Note: the PDK is modified. The flow below ran on ASAP7 with modified .lib files, in which the cells' delays, pin capacitances and power were randomly rescaled. The results are therefore not those of the original ASAP7. The other PDK files (.lef, .gds, wire RC) are unchanged.

==> src/rtl/uart_pkg.sv <==
// Shared types and constants for the parametrised UART transmitter.
package uart_pkg;

  typedef enum logic [1:0] {
    PAR_NONE = 2'd0,
    PAR_EVEN = 2'd1,
    PAR_ODD  = 2'd2
  } parity_t;

  typedef enum logic [2:0] {
    IDLE,
    START,
    DATA,
    PAR,
    STOP
  } tx_state_t;

  localparam int unsigned BAUD_19200_50M = 2604;

endpackage

==> src/rtl/uart_fifo.sv <==
// Synchronous first-word-fall-through FIFO with registered full/empty/count.
module uart_fifo #(
  parameter int unsigned WIDTH = 8,
  parameter int unsigned DEPTH = 4
) (
  input  logic                     clk,
  input  logic                     rst,
  input  logic                     wr_en,
  input  logic [WIDTH-1:0]         wr_data,
  input  logic                     rd_en,
  output logic [WIDTH-1:0]         rd_data,
  output logic                     full,
  output logic                     empty,
  output logic [$clog2(DEPTH):0]   count
);

  localparam int unsigned AW = $clog2(DEPTH);
  localparam int unsigned CW = AW + 1;

  logic [WIDTH-1:0] mem [DEPTH];
  logic [AW-1:0]    wr_ptr;
  logic [AW-1:0]    rd_ptr;
  logic             do_wr;
  logic             do_rd;
  logic [CW-1:0]    count_nxt;

  // A write while full is dropped even if a pop happens on the same edge.
  assign do_wr   = wr_en && !full;
  assign do_rd   = rd_en && !empty;
  assign rd_data = mem[rd_ptr];

  always_comb begin
    count_nxt = count;
    if (do_wr && !do_rd)
      count_nxt = count + CW'(1);
    else if (!do_wr && do_rd)
      count_nxt = count - CW'(1);
  end

  always_ff @(posedge clk or posedge rst) begin
    if (rst) begin
      wr_ptr <= '0;
      rd_ptr <= '0;
      count  <= '0;
      full   <= 1'b0;
      empty  <= 1'b1;
    end else begin
      if (do_wr) wr_ptr <= wr_ptr + AW'(1);
      if (do_rd) rd_ptr <= rd_ptr + AW'(1);
      count <= count_nxt;
      full  <= (count_nxt == CW'(DEPTH));
      empty <= (count_nxt == '0);
    end
  end

  always_ff @(posedge clk) begin
    if (do_wr) mem[wr_ptr] <= wr_data;
  end

endmodule

==> src/rtl/uart_tx_param.sv <==
// Parametrised UART transmitter: FIFO-fed framer with configurable baud, width,
// parity and stop bits; frames queued in the FIFO go out with no idle gap.
module uart_tx_param
  import uart_pkg::*;
#(
  parameter int unsigned BAUD_DIV   = BAUD_19200_50M,
  parameter int unsigned DATA_BITS  = 8,
  parameter int unsigned PARITY     = 0,
  parameter int unsigned STOP_BITS  = 1,
  parameter int unsigned FIFO_DEPTH = 4
) (
  input  logic                          clk,
  input  logic                          rst,
  input  logic                          tx_start,
  input  logic [DATA_BITS-1:0]          tx_data,
  output logic                          tx_rdy,
  output logic                          tx,
  output logic                          tx_busy,
  output logic                          tx_done,
  output logic [$clog2(FIFO_DEPTH):0]   fifo_cnt
);

  localparam parity_t PMODE = parity_t'(2'(PARITY));

  tx_state_t            state;
  logic [11:0]          baud_cnt;
  logic [3:0]           bit_cnt;
  logic [DATA_BITS-1:0] shreg;
  logic                 par_bit;

  logic                 fifo_full;
  logic                 fifo_empty;
  logic [DATA_BITS-1:0] fifo_data;
  logic                 pop;
  logic                 baud_end;
  logic                 last_data;
  logic                 last_stop;

  assign tx_rdy    = !fifo_full;
  assign baud_end  = (baud_cnt == 12'(BAUD_DIV - 1));
  assign last_data = (bit_cnt == 4'(DATA_BITS - 1));
  assign last_stop = (bit_cnt == 4'(STOP_BITS - 1));
  // Pop when idle, or at the end of the last stop bit for a zero-gap follow-on.
  assign pop = !fifo_empty &&
               ((state == IDLE) || (state == STOP && baud_end && last_stop));

  uart_fifo #(
    .WIDTH (DATA_BITS),
    .DEPTH (FIFO_DEPTH)
  ) u_fifo (
    .clk     (clk),
    .rst     (rst),
    .wr_en   (tx_start && tx_rdy),
    .wr_data (tx_data),
    .rd_en   (pop),
    .rd_data (fifo_data),
    .full    (fifo_full),
    .empty   (fifo_empty),
    .count   (fifo_cnt)
  );

  always_ff @(posedge clk or posedge rst) begin
    if (rst) begin
      state    <= IDLE;
      baud_cnt <= '0;
      bit_cnt  <= '0;
      shreg    <= '0;
      par_bit  <= 1'b0;
      tx       <= 1'b1;
      tx_busy  <= 1'b0;
      tx_done  <= 1'b0;
    end else begin
      tx_done <= 1'b0;
      if (state != IDLE)
        baud_cnt <= baud_end ? 12'd0 : baud_cnt + 12'd1;

      case (state)
        IDLE: begin
          if (pop) begin
            state    <= START;
            shreg    <= fifo_data;
            par_bit  <= (^fifo_data) ^ (PMODE == PAR_ODD);
            baud_cnt <= '0;
            bit_cnt  <= '0;
            tx       <= 1'b0;
            tx_busy  <= 1'b1;
          end
        end
        START: begin
          if (baud_end) begin
            state   <= DATA;
            bit_cnt <= '0;
            tx      <= shreg[0];
          end
        end
        DATA: begin
          if (baud_end) begin
            if (last_data) begin
              bit_cnt <= '0;
              if (PMODE != PAR_NONE) begin
                state <= PAR;
                tx    <= par_bit;
              end else begin
                state <= STOP;
                tx    <= 1'b1;
              end
            end else begin
              shreg   <= shreg >> 1;
              tx      <= shreg[1];
              bit_cnt <= bit_cnt + 4'd1;
            end
          end
        end
        PAR: begin
          if (baud_end) begin
            state   <= STOP;
            bit_cnt <= '0;
            tx      <= 1'b1;
          end
        end
        STOP: begin
          if (baud_end) begin
            if (last_stop) begin
              tx_done <= 1'b1;
              bit_cnt <= '0;
              if (pop) begin
                state   <= START;
                shreg   <= fifo_data;
                par_bit <= (^fifo_data) ^ (PMODE == PAR_ODD);
                tx      <= 1'b0;
              end else begin
                state   <= IDLE;
                tx      <= 1'b1;
                tx_busy <= 1'b0;
              end
            end else begin
              bit_cnt <= bit_cnt + 4'd1;
            end
          end
        end
        default: begin
          state   <= IDLE;
          tx      <= 1'b1;
          tx_busy <= 1'b0;
        end
      endcase
    end
  end

endmodule

==> config.mk <==
export PLATFORM = asap7
export DESIGN_NAME = uart_tx_param
export DESIGN_NICKNAME = d
export VERILOG_FILES = /design/src/rtl/uart_pkg.sv /design/src/rtl/uart_fifo.sv /design/src/rtl/uart_tx_param.sv
export SDC_FILE = /design/constraint.sdc
export NUM_CORES = 1
export LEC_CHECK = 0
export BC_NLDM_LIB_FILES = /design/modified/asap7sc7p5t_AO_RVT_FF_nldm_211120.lib /design/modified/asap7sc7p5t_INVBUF_RVT_FF_nldm_220122.lib /design/modified/asap7sc7p5t_OA_RVT_FF_nldm_211120.lib /design/modified/asap7sc7p5t_SIMPLE_RVT_FF_nldm_211120.lib /design/modified/asap7sc7p5t_SEQ_RVT_FF_nldm_220123.lib
export BUFFER_PORTS_ARGS = -buffer_cell BUFx4_ASAP7_75t_R
export CORE_MARGIN = 2
export CORE_UTILIZATION = 55
export CORNER = BC
export DETAILED_ROUTE_END_ITERATION = 6
export PLACE_DENSITY = 0.77
export SYNTH_ARGS = -nofsm -noshare
export SYNTH_HDL_FRONTEND = slang
export SYNTH_SLANG_ARGS = --single-unit
==> constraint.sdc <==
# times in ps, capacitances in fF
create_clock -name clk -period 190 [get_ports clk]
set_clock_uncertainty 5 [all_clocks]
set_input_delay 0 -clock clk [delete_from_list [all_inputs] [get_ports clk]]
set_output_delay 0 -clock clk [all_outputs]
set_load 0.5 [all_outputs]
==> asap7_excerpts/config.mk <==
# Excerpt of asap7/config.mk
# The design's config.mk overrides what is set with ?=.
export DONT_USE_CELLS          = *x1p*_ASAP7* *xp*_ASAP7*
export DONT_USE_CELLS          += SDF* ICG*
export PLACE_DENSITY ?= 0.60
export MIN_ROUTING_LAYER       ?= M2
export MIN_CLK_ROUTING_LAYER   ?= M4
export MAX_ROUTING_LAYER       ?= M7
==> asap7_excerpts/tech.lef <==
# Excerpt of asap7/lef/asap7_tech_1x_201209.lef
LAYER M2
  TYPE ROUTING ;
  DIRECTION HORIZONTAL ;
  WIDTH 0.018 ;
  PITCH 0.045 0.036 ;
END M2
LAYER M3
  TYPE ROUTING ;
  DIRECTION VERTICAL ;
  PITCH 0.036 ;
  WIDTH 0.018 ;
END M3
LAYER M4
  TYPE ROUTING ;
  DIRECTION HORIZONTAL ;
  PITCH 0.048 ;
  WIDTH 0.024 ;
END M4
LAYER M5
  TYPE ROUTING ;
  DIRECTION VERTICAL ;
  PITCH 0.048 ;
  WIDTH 0.024 ;
END M5
LAYER M6
  TYPE ROUTING ;
  DIRECTION HORIZONTAL ;
  PITCH 0.064 ;
  WIDTH 0.032 ;
END M6
LAYER M7
  TYPE ROUTING ;
  DIRECTION VERTICAL ;
  PITCH 0.064 ;
  WIDTH 0.032 ;
  TYPE ROUTING ;
  DIRECTION VERTICAL ;
END M7
# Excerpt of asap7/lef/asap7sc7p5t_28_R_1x_220121a.lef
SITE asap7sc7p5t
  CLASS CORE ;
  SIZE 0.054 BY 0.270 ;
END asap7sc7p5t
==> asap7_excerpts/setRC.tcl <==
# Excerpt of asap7/setRC.tcl
# Resistance in kohm and capacitance in fF, per um of wire. Final timing uses extracted values instead.
set_layer_rc -layer M2 -resistance 4.62311E-02 -capacitance 1.84542E-01
set_layer_rc -layer M3 -resistance 3.63251E-02 -capacitance 1.53955E-01
set_layer_rc -layer M4 -resistance 2.03083E-02 -capacitance 1.89434E-01
set_layer_rc -layer M5 -resistance 1.93005E-02 -capacitance 1.71593E-01
set_layer_rc -layer M6 -resistance 1.18619E-02 -capacitance 1.76146E-01
set_layer_rc -layer M7 -resistance 1.25311E-02 -capacitance 1.47030E-01
set_wire_rc -signal -resistance 3.23151E-02 -capacitance 1.73323E-01
set_wire_rc -clock -resistance 5.13971E-02 -capacitance 1.44549E-01
==> asap7_excerpts/modified/cells.lib <==
/* modified .lib: these are not the original PDK's values */
/* Excerpt of the modified library that the flow read. Cells: for some kinds of gate, the type with
   the most instances after synthesis of the first run. It also covers part of the worst setup path
   after layout of the first run. Delay tables are given for some arcs of that path, cut to the rows
   and columns near its slews and loads. The other tables are samples, cut to their first index
   points. Units and nominal conditions, the same in each file, are given once. Everything else is
   left out. */
/* /design/modified/asap7sc7p5t_AO_RVT_FF_nldm_211120.lib (modified) */
library (asap7sc7p5t_AO_RVT_FF_nldm_211120) {
  delay_model : table_lookup;
  capacitive_load_unit (1,ff);
  leakage_power_unit : "1pW";
  time_unit : "1ps";
  voltage_unit : "1V";
  input_threshold_pct_fall : 50;
  input_threshold_pct_rise : 50;
  nom_voltage : 0.77;
  output_threshold_pct_fall : 50;
  output_threshold_pct_rise : 50;
  slew_lower_threshold_pct_fall : 10;
  slew_lower_threshold_pct_rise : 10;
  slew_upper_threshold_pct_fall : 90;
  slew_upper_threshold_pct_rise : 90;
  lu_table_template (delay_template_7x7_x1) {
    variable_1 : input_net_transition;
    variable_2 : total_output_net_capacitance;
  }
  power_lut_template (power_template_7x7_x1) {
    variable_1 : input_transition_time;
    variable_2 : total_output_net_capacitance;
  }
  cell (AO21x1_ASAP7_75t_R) {
    area : 0.08748;
    leakage_power () {
      value : 39.3672;
    }
    pin (Y) {
      direction : output;
      function : "(A1 * A2) + (B)";
      timing () {
        related_pin : "A1";
        timing_sense : positive_unate;
        timing_type : combinational;
        cell_rise (delay_template_7x7_x1) {
          index_1 ("5, 10, 20");
          index_2 ("0.72, 1.44, 2.88");
          values ( \
            "8.85996, 10.4944, 13.422", \
            "9.49082, 11.128, 14.0517", \
            "10.5353, 12.2024, 15.1572" \
          );
        }
      }
      internal_power () {
        related_pin : "B";
        when : "(!A1 * !A2)";
        rise_power (power_template_7x7_x1) {
          index_1 ("5, 10, 20");
          index_2 ("0.72, 1.44, 2.88");
          values ( \
            "0.117089, 0.122598, 0.127375", \
            "0.111467, 0.116, 0.120944", \
            "0.108175, 0.112284, 0.117506" \
          );
        }
      }
    }
    pin (A1) {
      direction : input;
      capacitance : 0.651008;
    }
    pin (A2) {
      direction : input;
      capacitance : 0.665882;
    }
    pin (B) {
      direction : input;
      capacitance : 0.666186;
    }
  }
}
/* /design/modified/asap7sc7p5t_INVBUF_RVT_FF_nldm_220122.lib (modified) */
library (asap7sc7p5t_INVBUF_RVT_FF_nldm_211120) {
  lu_table_template (delay_template_7x7_x1) {
    variable_1 : input_net_transition;
    variable_2 : total_output_net_capacitance;
  }
  cell (BUFx2_ASAP7_75t_R) {
    area : 0.0729;
    leakage_power () {
      value : 63.4944;
    }
    pin (Y) {
      direction : output;
      function : "A";
      timing () {
        related_pin : "A";
        timing_sense : positive_unate;
        timing_type : combinational;
        cell_rise (delay_template_7x7_x1) {
          index_1 ("5, 10, 20");
          index_2 ("1.44, 2.88");
          values ( \
            "9.11143, 10.7535", \
            "10.2062, 11.8441", \
            "12.1465, 13.7741" \
          );
        }
      }
    }
    pin (A) {
      direction : input;
      capacitance : 0.646287;
    }
  }
  cell (INVx1_ASAP7_75t_R) {
    area : 0.04374;
    leakage_power () {
      value : 19.2436;
    }
    pin (Y) {
      direction : output;
      function : "!A";
      timing () {
        related_pin : "A";
        timing_sense : negative_unate;
        timing_type : combinational;
        cell_rise (delay_template_7x7_x1) {
          index_1 ("5, 10, 20");
          index_2 ("0.72, 1.44");
          values ( \
            "3.75808, 5.18704", \
            "4.82754, 6.40386", \
            "6.34103, 8.43486" \
          );
        }
      }
    }
    pin (A) {
      direction : input;
      capacitance : 0.717902;
    }
  }
}
/* /design/modified/asap7sc7p5t_OA_RVT_FF_nldm_211120.lib (modified) */
library (asap7sc7p5t_OA_RVT_FF_nldm_211120) {
  lu_table_template (delay_template_7x7_x1) {
    variable_1 : input_net_transition;
    variable_2 : total_output_net_capacitance;
  }
  cell (OA21x2_ASAP7_75t_R) {
    area : 0.10206;
    leakage_power () {
      value : 58.0126;
    }
    pin (Y) {
      direction : output;
      function : "(A1 * B) + (A2 * B)";
      timing () {
        related_pin : "A1";
        timing_sense : positive_unate;
        timing_type : combinational;
        cell_rise (delay_template_7x7_x1) {
          index_1 ("10, 20");
          index_2 ("1.44, 2.88, 5.76");
          values ( \
            "15.184, 17.4314, 21.277", \
            "17.6718, 19.896, 23.7338" \
          );
        }
        cell_fall (delay_template_7x7_x1) {
          index_1 ("10, 20, 40");
          index_2 ("1.44, 2.88, 5.76");
          values ( \
            "15.8889, 18.0718, 21.6978", \
            "17.8241, 20.0002, 23.5998", \
            "20.8832, 23.1299, 26.8431" \
          );
        }
      }
    }
    pin (A1) {
      direction : input;
      capacitance : 0.711111;
    }
    pin (A2) {
      direction : input;
      capacitance : 0.745763;
    }
    pin (B) {
      direction : input;
      capacitance : 0.731769;
    }
  }
}
/* /design/modified/asap7sc7p5t_SIMPLE_RVT_FF_nldm_211120.lib (modified) */
library (asap7sc7p5t_SIMPLE_RVT_FF_nldm_250407) {
  lu_table_template (delay_template_7x7) {
    variable_1 : input_net_transition;
    variable_2 : total_output_net_capacitance;
  }
  power_lut_template (power_template_7x7) {
    variable_1 : input_transition_time;
    variable_2 : total_output_net_capacitance;
  }
  cell (AND3x1_ASAP7_75t_R) {
    area : 0.08748;
    cell_leakage_power : 35.4653;
    leakage_power () {
      value : 35.4653;
    }
    pin (Y) {
      direction : output;
      function : "(A * B * C)";
    }
    pin (A) {
      direction : input;
      capacitance : 0.960383;
    }
    pin (B) {
      direction : input;
      capacitance : 0.900297;
    }
    pin (C) {
      direction : input;
      capacitance : 0.948763;
    }
  }
  cell (AND4x2_ASAP7_75t_R) {
    area : 0.11664;
    pin (Y) {
      direction : output;
      function : "(A * B * C * D)";
      timing () {
        related_pin : "C";
        timing_sense : positive_unate;
        timing_type : combinational;
        cell_rise (delay_template_7x7) {
          index_1 ("10, 20");
          index_2 ("1.44, 2.88, 5.76");
          values ( \
            "30.2425, 33.9395, 39.9561", \
            "31.8799, 35.5738, 41.5863" \
          );
        }
      }
    }
    pin (A) {
      direction : input;
      capacitance : 0.965567;
    }
    pin (B) {
      direction : input;
      capacitance : 0.902054;
    }
    pin (C) {
      direction : input;
      capacitance : 0.898709;
    }
    pin (D) {
      direction : input;
      capacitance : 0.924774;
    }
  }
  cell (AND5x1_ASAP7_75t_R) {
    area : 0.11664;
    pin (Y) {
      direction : output;
      function : "(A * B * C * D * E)";
      timing () {
        related_pin : "A";
        timing_sense : positive_unate;
        timing_type : combinational;
        cell_rise (delay_template_7x7) {
          index_1 ("5, 10, 20, 40");
          index_2 ("5.76, 11.52");
          values ( \
            "43.7188, 61.7231", \
            "45.0202, 63.0117", \
            "47.8685, 65.8775", \
            "52.6937, 70.7605" \
          );
        }
      }
    }
    pin (A) {
      direction : input;
      capacitance : 0.831698;
    }
    pin (B) {
      direction : input;
      capacitance : 0.765927;
    }
    pin (C) {
      direction : input;
      capacitance : 0.76385;
    }
    pin (D) {
      direction : input;
      capacitance : 0.763377;
    }
    pin (E) {
      direction : input;
      capacitance : 0.823795;
    }
  }
  cell (NAND2x1_ASAP7_75t_R) {
    area : 0.08748;
    cell_leakage_power : 57.688;
    leakage_power () {
      value : 57.688;
    }
    pin (Y) {
      direction : output;
      function : "(!A) + (!B)";
      timing () {
        related_pin : "A";
        timing_sense : negative_unate;
        timing_type : combinational;
        cell_rise (delay_template_7x7) {
          index_1 ("5, 10");
          index_2 ("0.72, 1.44");
          values ( \
            "8.29779, 10.4402", \
            "10.0516, 12.2068" \
          );
        }
      }
    }
    pin (A) {
      direction : input;
      capacitance : 1.34872;
    }
    pin (B) {
      direction : input;
      capacitance : 1.35069;
    }
  }
  cell (NOR2x1_ASAP7_75t_R) {
    area : 0.08748;
    cell_leakage_power : 28.8999;
    leakage_power () {
      value : 28.8999;
    }
    pin (Y) {
      direction : output;
      function : "(!A * !B)";
      internal_power () {
        related_pin : "B";
        rise_power (power_template_7x7) {
          index_1 ("5, 10");
          index_2 ("0.72, 1.44");
          values ( \
            "0.524499, 0.536621", \
            "0.511023, 0.521075" \
          );
        }
      }
    }
    pin (A) {
      direction : input;
      capacitance : 1.12212;
    }
    pin (B) {
      direction : input;
      capacitance : 1.13732;
    }
  }
  cell (NOR3x1_ASAP7_75t_R) {
    area : 0.16038;
    pin (Y) {
      direction : output;
      function : "(!A * !B * !C)";
      timing () {
        related_pin : "C";
        timing_sense : negative_unate;
        timing_type : combinational;
        cell_fall (delay_template_7x7) {
          index_1 ("5, 10, 20");
          index_2 ("1.44, 2.88");
          values ( \
            "10.542, 13.8654", \
            "11.9409, 15.2795", \
            "14.8215, 18.2088" \
          );
        }
      }
    }
    pin (A) {
      direction : input;
      capacitance : 1.47829;
    }
    pin (B) {
      direction : input;
      capacitance : 1.43838;
    }
    pin (C) {
      direction : input;
      capacitance : 1.39792;
    }
  }
  cell (OR3x1_ASAP7_75t_R) {
    area : 0.08748;
    cell_leakage_power : 33.4911;
    leakage_power () {
      value : 33.4911;
    }
    pin (Y) {
      direction : output;
      function : "(A) + (B) + (C)";
      timing () {
        related_pin : "A";
        timing_sense : positive_unate;
        timing_type : combinational;
        cell_rise (delay_template_7x7) {
          index_1 ("5, 10, 20");
          index_2 ("0.72, 1.44");
          values ( \
            "7.18958, 8.68759", \
            "8.20238, 9.70229", \
            "9.58579, 11.1073" \
          );
        }
      }
    }
    pin (A) {
      direction : input;
      capacitance : 0.764823;
    }
    pin (B) {
      direction : input;
      capacitance : 0.717429;
    }
    pin (C) {
      direction : input;
      capacitance : 0.756134;
    }
  }
  cell (TIEHIx1_ASAP7_75t_R) {
    area : 0.04374;
    cell_leakage_power : 0.614041;
    leakage_power () {
      value : 0.614041;
    }
    pin (H) {
      direction : output;
      function : "1";
    }
  }
  cell (XNOR2x2_ASAP7_75t_R) {
    area : 0.16038;
    cell_leakage_power : 117.317;
    leakage_power () {
      value : 117.317;
    }
    pin (Y) {
      direction : output;
      function : "(A * B) + (!A * !B)";
      timing () {
        related_pin : "A";
        timing_sense : non_unate;
        timing_type : combinational;
        cell_rise (delay_template_7x7) {
          index_1 ("5, 10, 20");
          index_2 ("1.44, 2.88, 5.76");
          values ( \
            "12.6485, 14.0316, 16.5148", \
            "13.3533, 14.7397, 17.2204", \
            "14.5869, 15.9715, 18.4586" \
          );
        }
      }
    }
    pin (A) {
      direction : input;
      capacitance : 1.43938;
    }
    pin (B) {
      direction : input;
      capacitance : 1.34907;
    }
  }
}
/* /design/modified/asap7sc7p5t_SEQ_RVT_FF_nldm_220123.lib (modified) */
library (asap7sc7p5t_SEQ_RVT_FF_nldm_220123) {
  lu_table_template (delay_template_7x7) {
    variable_1 : input_net_transition;
    variable_2 : total_output_net_capacitance;
  }
  power_lut_template (passive_power_template_7x1) {
    variable_1 : input_transition_time;
  }
  cell (DFFASRHQNx1_ASAP7_75t_R) {
    area : 0.37908;
    leakage_power () {
      value : 163.977;
    }
    pin (QN) {
      direction : output;
      function : "IQN";
      timing () {
        related_pin : "CLK";
        timing_sense : non_unate;
        timing_type : rising_edge;
        cell_rise (delay_template_7x7) {
          index_1 ("20, 40");
          index_2 ("1.44, 2.88, 5.76");
          values ( \
            "30.8493, 34.8734, 41.5519", \
            "33.5588, 37.5839, 44.2619" \
          );
        }
      }
    }
    pin (CLK) {
      direction : input;
      capacitance : 0.62894;
      internal_power () {
        when : "(!D * !RESETN * !SETN * !QN)";
        rise_power (passive_power_template_7x1) {
          index_1 ("5, 10");
          values ( \
            "0.438195, 0.431855" \
          );
        }
      }
    }
    pin (D) {
      direction : input;
      capacitance : 0.779286;
    }
    pin (RESETN) {
      direction : input;
      capacitance : 1.00364;
    }
    pin (SETN) {
      direction : input;
      capacitance : 1.45558;
    }
    ff (IQN,IQNN) {
      clear : "!SETN";
      clocked_on : "CLK";
      next_state : "!D";
      preset : "!RESETN";
    }
  }
}
(results with the modified .lib)
# Cells and area after synthesis of the first run, for the excerpt's cell types
synth_cell_usage:
  columns: ["cell_type", "count", "total_area_um2"]
  rows:
  - ["AO21x1", 50, 4.374]
  - ["NOR2x1", 47, 4.112]
  - ["INVx1", 46, 2.012]
  - ["DFFASRHQNx1", 39, 14.784]
  - ["NAND2x1", 21, 1.837]
  - ["OA21x2", 20, 2.041]
  - ["OR3x1", 20, 1.750]
  - ["BUFx2", 17, 1.239]
  - ["AND3x1", 12, 1.050]
  - ["XNOR2x2", 8, 1.283]
  - ["AND5x1", 4, 0.467]
  - ["NOR3x1", 2, 0.321]
  - ["AND4x2", 2, 0.233]
  - ["TIEHIx1", 1, 0.044]
  - ["other types (17)", 113, 19.114]
  - ["all cells", 402, 54.660]

# Worst setup path after layout of the first run, arc by arc
# Extracted parasitics: loads include the wires, and delays are computed at the effective capacitance, not at the whole load.
layout_launch:
  path_kind: "register to register"
  launch_clock_arrival_ps: 35.1
layout_arcs:
  columns: ["cell_type", "pins", "edges", "wire_delay_in_ps", "in_slew_ps", "output_load_fF", "cell_delay_ps", "out_arrival_ps"]
  rows:
  - ["DFFASRHQNx1", "CLK to QN", "rise to rise", 0.0, 23.8, 1.82, 32.4, 67.4]
  - ["AND4x2", "C to Y", "rise to rise", 0.1, 14.4, 3.89, 36.5, 104.1]
  - ["AND5x1", "A to Y", "rise to rise", 0.6, 22.7, 0.96, 33.5, 138.2]
  - ["AND5x1", "A to Y", "rise to rise", 0.1, 15.2, 1.65, 33.6, 172.0]
  - ["OA21x2", "A1 to Y", "rise to rise", 0.1, 19.5, 2.35, 18.9, 190.9]
  - ["NOR3x1", "C to Y", "rise to fall", 0.3, 10.4, 2.34, 14.1, 205.3]
  - ["OA21x2", "A1 to Y", "fall to fall", 0.1, 19.7, 0.83, 16.8, 222.2]
layout_path_end:
  arrival_time_ps: 222.3
  required_ps: 217.1
  slack_ps: -5.2

(results with the modified .lib)
==> run summary, run 1 <==
Clock Power Share: 15.8%
share of cells above drive strength 1: 37.2%
synthesized area: 54.7 um2
critical path cell sequence: AND4x2, AND5x1, AND5x1, OA21x2, NOR3x1, OA21x2
Bufs on Longest Clock Path: 2
Async S/R FF share, synth: 54.9%
combinational share of power: 31.6%
HPWL reported at the end of detailed placement: 719 um
depth of the CTS H-tree: 3
area overhead of the layout relative to synthesis: 24.1%
synthesized area divided by synthesized cell count: 0.136 um2
switching pwr: 0.762 mW
sequential group share of total power: 52.7%
routability congestion estimate from global placement: 0.585
clock-pin transition on the worst setup and hold timing paths: 24 ps
worst IR drop on VDD: 10.3 mV
Vias per Instance: 6.70
final-stage net count: 554
clock latency of the later-clocked register in the worst-skew pair: 37 ps
number of nets with antenna violations after routing: 0
clock tree from TritonCTS: done
M2 capacity usage during global routing: 15.4%
Die Area: 195 um2
iteration count of the initial detailed-routing pass: 4
commonest non-fill, non-tap cell in the layout: BUFx2_ASAP7_75t_R
Final Hold Fails: 0
part of the Yosys area used for sequential elements: 44.1%
count of input and output buffers: 17
pwr dens: 32800 nW/um2
horizontal die dimension: 14.0 um
slowest CP cell: AND4x2_ASAP7_75t_R
largest net degree at the start of global routing: 29
max-slew headroom at the worst pin: 79.1%
Vert. Die Dim: 14.0 um
result of the run: finished, violations left
reported max-cap violation count: 0
number of different library cells in the post-synthesis netlist: 31
Initial Utilization: 56.9%
total power consumption of the routed design: 2.22 mW
first-pass GRT wire length: 1760 um
class of the tightest hold or removal check: input pin to asynchronous set/reset pin
aggregate negative setup slack: -14.9 ps
layer with the highest usage: M2
switching portion of total power: 34.3%
Yosys warning count: 1
Max Clk Rate: 5120 MHz
required time at the endpoint of the critical path: 217 ps
Iteration-0 DRC Markers: 107
transition time at the pin with the least slew margin: 66.9 ps
I/O pins: 18
final critical-path share of the clock period: 103%
via count of the first global-routing pass: 3768
startpoint class of the critical path: register
crit path setup slack, layout: -5.15 ps
setup repair after global routing missed its margin: true
setup violation total in the final timing report: 5
Mapped Cells: 402
Final min period: 195 ps
leakage power figure: 28.7 nW
pins over their slew limit: 0
Cell Int Power: 1.46 mW
fraction of M3 tracks used by global routing: 13.3%
Critical Path Max Stage Delay: 37 ps
commonest cells after routing, fill and taps aside: BUFx2_ASAP7_75t_R (54), AO21x1_ASAP7_75t_R (50), INVx1_ASAP7_75t_R (46), NOR2x1_ASAP7_75t_R (46), BUFx3_ASAP7_75t_R (46)
total gr overflow: 0
average wire per standard cell: 1.68 um
number of synthesized register bits: 71
buffers plus inverters on the worst setup path: 0
most instantiated flip-flop cell in the synthesis netlist: DFFASRHQNx1_ASAP7_75t_R
global routing usage summed across all routing layers: 6.66%
M4 track utilization from global routing: 1.78%
post-route DRC violation count: 0
failing checks: setup timing
Ant. Diodes: 0
area inside the core boundary: 96.1 um2
number of clock sinks: 71
type of the worst setup path: register to register
placement row count: 36
total vias in the final route: 4156
Post-Route WL: 1040 um
CP arrival: 222 ps
kind of end point of the critical path: register
number of buffers created by CTS: 9
Worst path top cell family by delay: simple AND/OR/NAND/NOR gates
Root Driver: BUFx2_ASAP7_75t_R
biggest fanout along the worst timing path: 4
-- power groups by stage --
stage | clock network, mW | registers (mW) | logic (mW)
6_report | 0.350 | 1.17 | 0.702
2_1_floorplan | 0 | 1.15 | 0.608
3_3_place_gp | 0 | 1.19 | 0.639
4_1_cts | 0.350 | 1.17 | 0.698
5_1_grt | 0.364 | 1.18 | 0.741
3_5_place_dp | 0 | 1.19 | 0.646
-- cells in the mapped netlist, types with 2 or more instances --
cell type | n | area (um2)
AO21x1_ASAP7_75t_R | 50 | 4.37
NOR2x1_ASAP7_75t_R | 47 | 4.11
INVx1_ASAP7_75t_R | 46 | 2.01
DFFASRHQNx1_ASAP7_75t_R | 39 | 14.8
DFFHQNx1_ASAP7_75t_R | 32 | 9.33
NAND2x1_ASAP7_75t_R | 21 | 1.84
OA21x2_ASAP7_75t_R | 20 | 2.04
OR3x1_ASAP7_75t_R | 20 | 1.75
BUFx2_ASAP7_75t_R | 17 | 1.24
OA211x2_ASAP7_75t_R | 17 | 1.98
AND3x1_ASAP7_75t_R | 12 | 1.05
AND2x2_ASAP7_75t_R | 11 | 0.962
OAI21x1_ASAP7_75t_R | 11 | 1.28
OR2x2_ASAP7_75t_R | 9 | 0.787
XNOR2x2_ASAP7_75t_R | 8 | 1.28
AO32x1_ASAP7_75t_R | 7 | 0.816
AND4x1_ASAP7_75t_R | 4 | 0.408
AND5x1_ASAP7_75t_R | 4 | 0.467
AND5x2_ASAP7_75t_R | 3 | 0.875
AOI211x1_ASAP7_75t_R | 3 | 0.525
AOI21x1_ASAP7_75t_R | 3 | 0.350
BUFx6f_ASAP7_75t_R | 3 | 0.437
OR4x1_ASAP7_75t_R | 3 | 0.306
AND4x2_ASAP7_75t_R | 2 | 0.233
NOR3x1_ASAP7_75t_R | 2 | 0.321
OR5x1_ASAP7_75t_R | 2 | 0.233
XOR2x2_ASAP7_75t_R | 2 | 0.321
-- logic make-up (layout without fill, tap and decap cells) --
kind of cell / count (synthesis) / in the layout / synth area share (%)
other: 1 / 39 / 0.0800
DFF: 71 / 71 / 44.1
AOI/OAI and AO/OA: 113 / 113 / 21.4
xor gates and xnor gates: 10 / 10 / 2.93
buffers and inverters: 66 / 174 / 6.75
and+or+nand+nor: 141 / 141 / 24.7
-- flip-flops by register name (all words and copies together), names as in the netlist, 2 cells and up --
| register | count |
|---|---|
| baud_cnt | 12 |
| bit_cnt | 4 |
| shreg | 8 |
| state | 3 |
| u_fifo.count | 3 |
| u_fifo.mem | 32 |
| u_fifo.rd_ptr | 2 |
| u_fifo.wr_ptr | 2 |
-- stage by stage --
| stage | utilization, % | hold slack (ps) | instances | cell area, um2 | setup slack, ps |
|---|---|---|---|---|---|
| after floorplan | - | -1.94 | 440 | 56.5 | -21.3 |
| after global placement | 65.3 | 11.5 | 553 | 62.7 | -7.80 |
| after detailed placement | 65.3 | 11.6 | 553 | 62.7 | -10.7 |
| after CTS | 70.1 | 0.310 | 614 | 67.3 | -8.98 |
| after global routing | 70.6 | 0.798 | 620 | 67.8 | -9.34 |
| final | 70.6 | 0.403 | 620 | 67.8 | -5.15 |
-- cell type report --
type / instances / area [um2]
repair buffers: 112 / 9.62
clock inverters: 7 / 0.685
clock buffers: 9 / 0.656
well taps: 72 / 2.10
fillers: 514 / 28.2
inverters: 46 / 2.01
tie cells: 39 / 1.71
multi-input cells: 264 / 26.9
flip-flops and latches: 71 / 24.1
-- routing by layer --
layer  wire, um  vias to the layer above
M7            0                        -
M6            0                        0
M5           21                        0
M4          106                       22
M3          511                      245
M2          402                     2276
M1            -                     1613
-- final timing paths --
check / slack [ps] / start / cells past startpoint / end
min in group clk: 6 / tx_data[3] / 6 / u_fifo.mem[2][3]$_DFFE_PP_
worst min-delay path: 0.4 / rst / 6 / baud_cnt[9]$_DFF_PP0_
worst max register to register: -5 / bit_cnt[0]$_DFFE_PP0P_ / 6 / tx$_DFFE_PP1P_
worst max-delay path: -5 / bit_cnt[0]$_DFFE_PP0P_ / 6 / tx$_DFFE_PP1P_
worst min register to register: 30 / baud_cnt[11]$_DFF_PP0_ / 2 / baud_cnt[11]$_DFF_PP0_
max in group asynchronous: 152 / rst / 6 / tx$_DFFE_PP1P_
-- worst min-delay path, stage by stage --
cell	delay [ps]
BUFx2_ASAP7_75t_R	8
BUFx4_ASAP7_75t_R	12
BUFx2_ASAP7_75t_R	9
INVx1_ASAP7_75t_R	3
BUFx2_ASAP7_75t_R	9
BUFx3_ASAP7_75t_R	16
-- repair_timing --
action / CTS / global route
hold buffers: 45 / 0
gates cloned: 0 / 0
setup endpoints to repair: 4 / 8
setup buffers: 1 / 6
gates resized for setup: 0 / 0
pin swaps: 6 / 2
hold endpoints to repair: 73 / 0
No activity file was read; power rests on OpenSTA's default activity.
==> run 2: changes to the inputs <==
--- a/config.mk
+++ b/config.mk
@@ -11,6 +11,7 @@
 export CORE_UTILIZATION = 55
 export CORNER = BC
 export DETAILED_ROUTE_END_ITERATION = 6
+export GPL_TIMING_DRIVEN = 0
 export PLACE_DENSITY = 0.77
 export SYNTH_ARGS = -nofsm -noshare
 export SYNTH_HDL_FRONTEND = slang
(results with the modified .lib)
==> run summary, run 2 (same netlist as run 1, synthesis figures left out) <==
result of the run: finished, violations left
failing checks: setup timing
biggest fanout along the worst timing path: 6
commonest non-fill, non-tap cell in the layout: BUFx2_ASAP7_75t_R
Max Clk Rate: 5110 MHz
largest register by flop count: u_fifo.mem
number of filler instances in the final layout: 493
share of cells above drive strength 1: 39.8%
Bufs on Longest Clock Path: 2
largest net degree at the start of global routing: 21
Layout Utilization: 71.9%
Root Driver: BUFx2_ASAP7_75t_R
via count of the first global-routing pass: 3774
CP arrival: 217 ps
leakage power figure: 28.8 nW
HPWL reported at the end of detailed placement: 717 um
M4 wire length: 111 um
worst IR drop on VDD: 8.82 mV
Initial Utilization: 56.9%
depth of the CTS H-tree: 3
total gr overflow: 0
largest registers: u_fifo.mem (32), baud_cnt (12), shreg (8)
number of buffers created by CTS: 9
Iteration-0 DRC Markers: 82
reported max-cap violation count: 0
number of nets with antenna violations after routing: 0
clock latency of the later-clocked register in the worst-skew pair: 36 ps
DRT M2 WL: 403 um
flip-flop count of the largest register after layout: 32
Vert. Die Dim: 14.0 um
number of clock sinks: 71
pins over their slew limit: 0
final-stage net count: 551
Die Area: 195 um2
routed length on M3: 536 um
final critical-path share of the clock period: 103%
transition time at the pin with the least slew margin: 119 ps
pwr dens: 32700 nW/um2
commonest cells after routing, fill and taps aside: BUFx2_ASAP7_75t_R (70), AO21x1_ASAP7_75t_R (50), INVx1_ASAP7_75t_R (45)
Post-Route WL: 1070 um
required time at the endpoint of the critical path: 211 ps
area inside the core boundary: 96.1 um2
startpoint class of the critical path: register
crit path setup slack, layout: -5.60 ps
kind of end point of the critical path: register
clock tree from TritonCTS: done
worst hold-check slack: 1.10 ps
clock-pin transition on the worst setup and hold timing paths: 24 ps
class of the tightest hold or removal check: input pin to asynchronous set/reset pin
Final Hold Fails: 0
iteration count of the initial detailed-routing pass: 4
setup violation total in the final timing report: 15
average wire per standard cell: 1.74 um
horizontal die dimension: 14.0 um
setup repair after global routing missed its margin: true
max-slew headroom at the worst pin: 62.8%
area overhead of the layout relative to synthesis: 26.4%
post-route DRC violation count: 0
Vias per Instance: 6.78
first-pass GRT wire length: 1750 um
type of the worst setup path: register to register
count of input and output buffers: 17
Final min period: 196 ps
placement row count: 36
routability congestion estimate from global placement: 0.573
global routing usage summed across all routing layers: 6.70%
total vias in the final route: 4183
I/O pins: 18
Ant. Diodes: 0
## run 2: changes by cell type in the layout (fill, tap and decap cells not counted), sizes merged
cell / delta
INV: -3
BUF: -1
CKINVDC: +1
## run 2: through the flow
stage | setup TNS [ps] | cells | worst slack [ps] | instance area, um2 | total power, mW
floorplan | -291 | 440 | -21.3 | 56.5 | 1.76
global placement | -605 | 529 | -32.7 | 60.3 | 1.85
detailed placement | -622 | 530 | -33.4 | 60.6 | 1.86
CTS | -107 | 602 | -9.77 | 67.4 | 2.25
global route | -67.5 | 617 | -7.42 | 69.1 | 2.33
finish | -37.3 | 617 | -5.60 | 69.1 | 2.26
## run 2: what timing repair did
item,4_1_cts,5_1_grt
gates resized for setup,12,7
hold buffers,43,0
cloned,1,0
endpoints found under the hold margin,53,0
pin swaps,7,3
setup buffers,12,15
setup endpoints to repair,31,25
## run 2: final timing paths
path	slack, ps	to	from	cells after the start
max in group asynchronous	124	tx$_DFFE_PP1P_	rst	4
setup / recovery	-6	u_fifo.count[2]$_DFF_PP0_	baud_cnt[0]$_DFF_PP0_	8
min in group clk	4	u_fifo.wr_ptr[0]$_DFFE_PP0P_	tx_start	5
hold / removal	1	baud_cnt[8]$_DFF_PP0_	rst	3
setup reg to reg	-6	u_fifo.count[2]$_DFF_PP0_	baud_cnt[0]$_DFF_PP0_	8
hold reg to reg	25	baud_cnt[11]$_DFF_PP0_	baud_cnt[11]$_DFF_PP0_	1
## run 2: cell type report
cell class / instances / area, um2 / area share, %
Inverter: 46 / 2.03 / 2.93
Clock inverter: 5 / 0.671 / 0.971
Timing Repair Buffer: 89 / 7.70 / 11.1
Clock buffer: 11 / 0.962 / 1.39
Tap cell: 72 / 2.10 / 3.04
Multi-Input combinational cell: 264 / 28.1 / 40.7
Tie cell: 39 / 1.71 / 2.47
Buffer: 20 / 1.68 / 2.43
Sequential cell: 71 / 24.1 / 34.9
## run 2: where the power goes
group	internal [mW]	leakage [nW]	switching (mW)
sequential	1.00	8.06	0.142
combinational	0.399	20.1	0.363
clock	0.101	0.694	0.256
## run 2: routing by layer
layer  global-route usage (%)  share of wire [%]
M3                       13.5                 50
M5                       1.76                1.9
M4                       1.66                 10
M2                       15.5                 38
M7                          0                  0
M6                          0                  0
## run 2: critical path: stages (launching register included)
cell                     delay (ps)
DFFASRHQNx1_ASAP7_75t_R          32
BUFx6f_ASAP7_75t_R               11
NOR2x2_ASAP7_75t_R                9
AND5x2_ASAP7_75t_R               30
AND5x2_ASAP7_75t_R               40
BUFx3_ASAP7_75t_R                13
OA21x2_ASAP7_75t_R               16
AO32x1_ASAP7_75t_R               15
XNOR2x2_ASAP7_75t_R              13
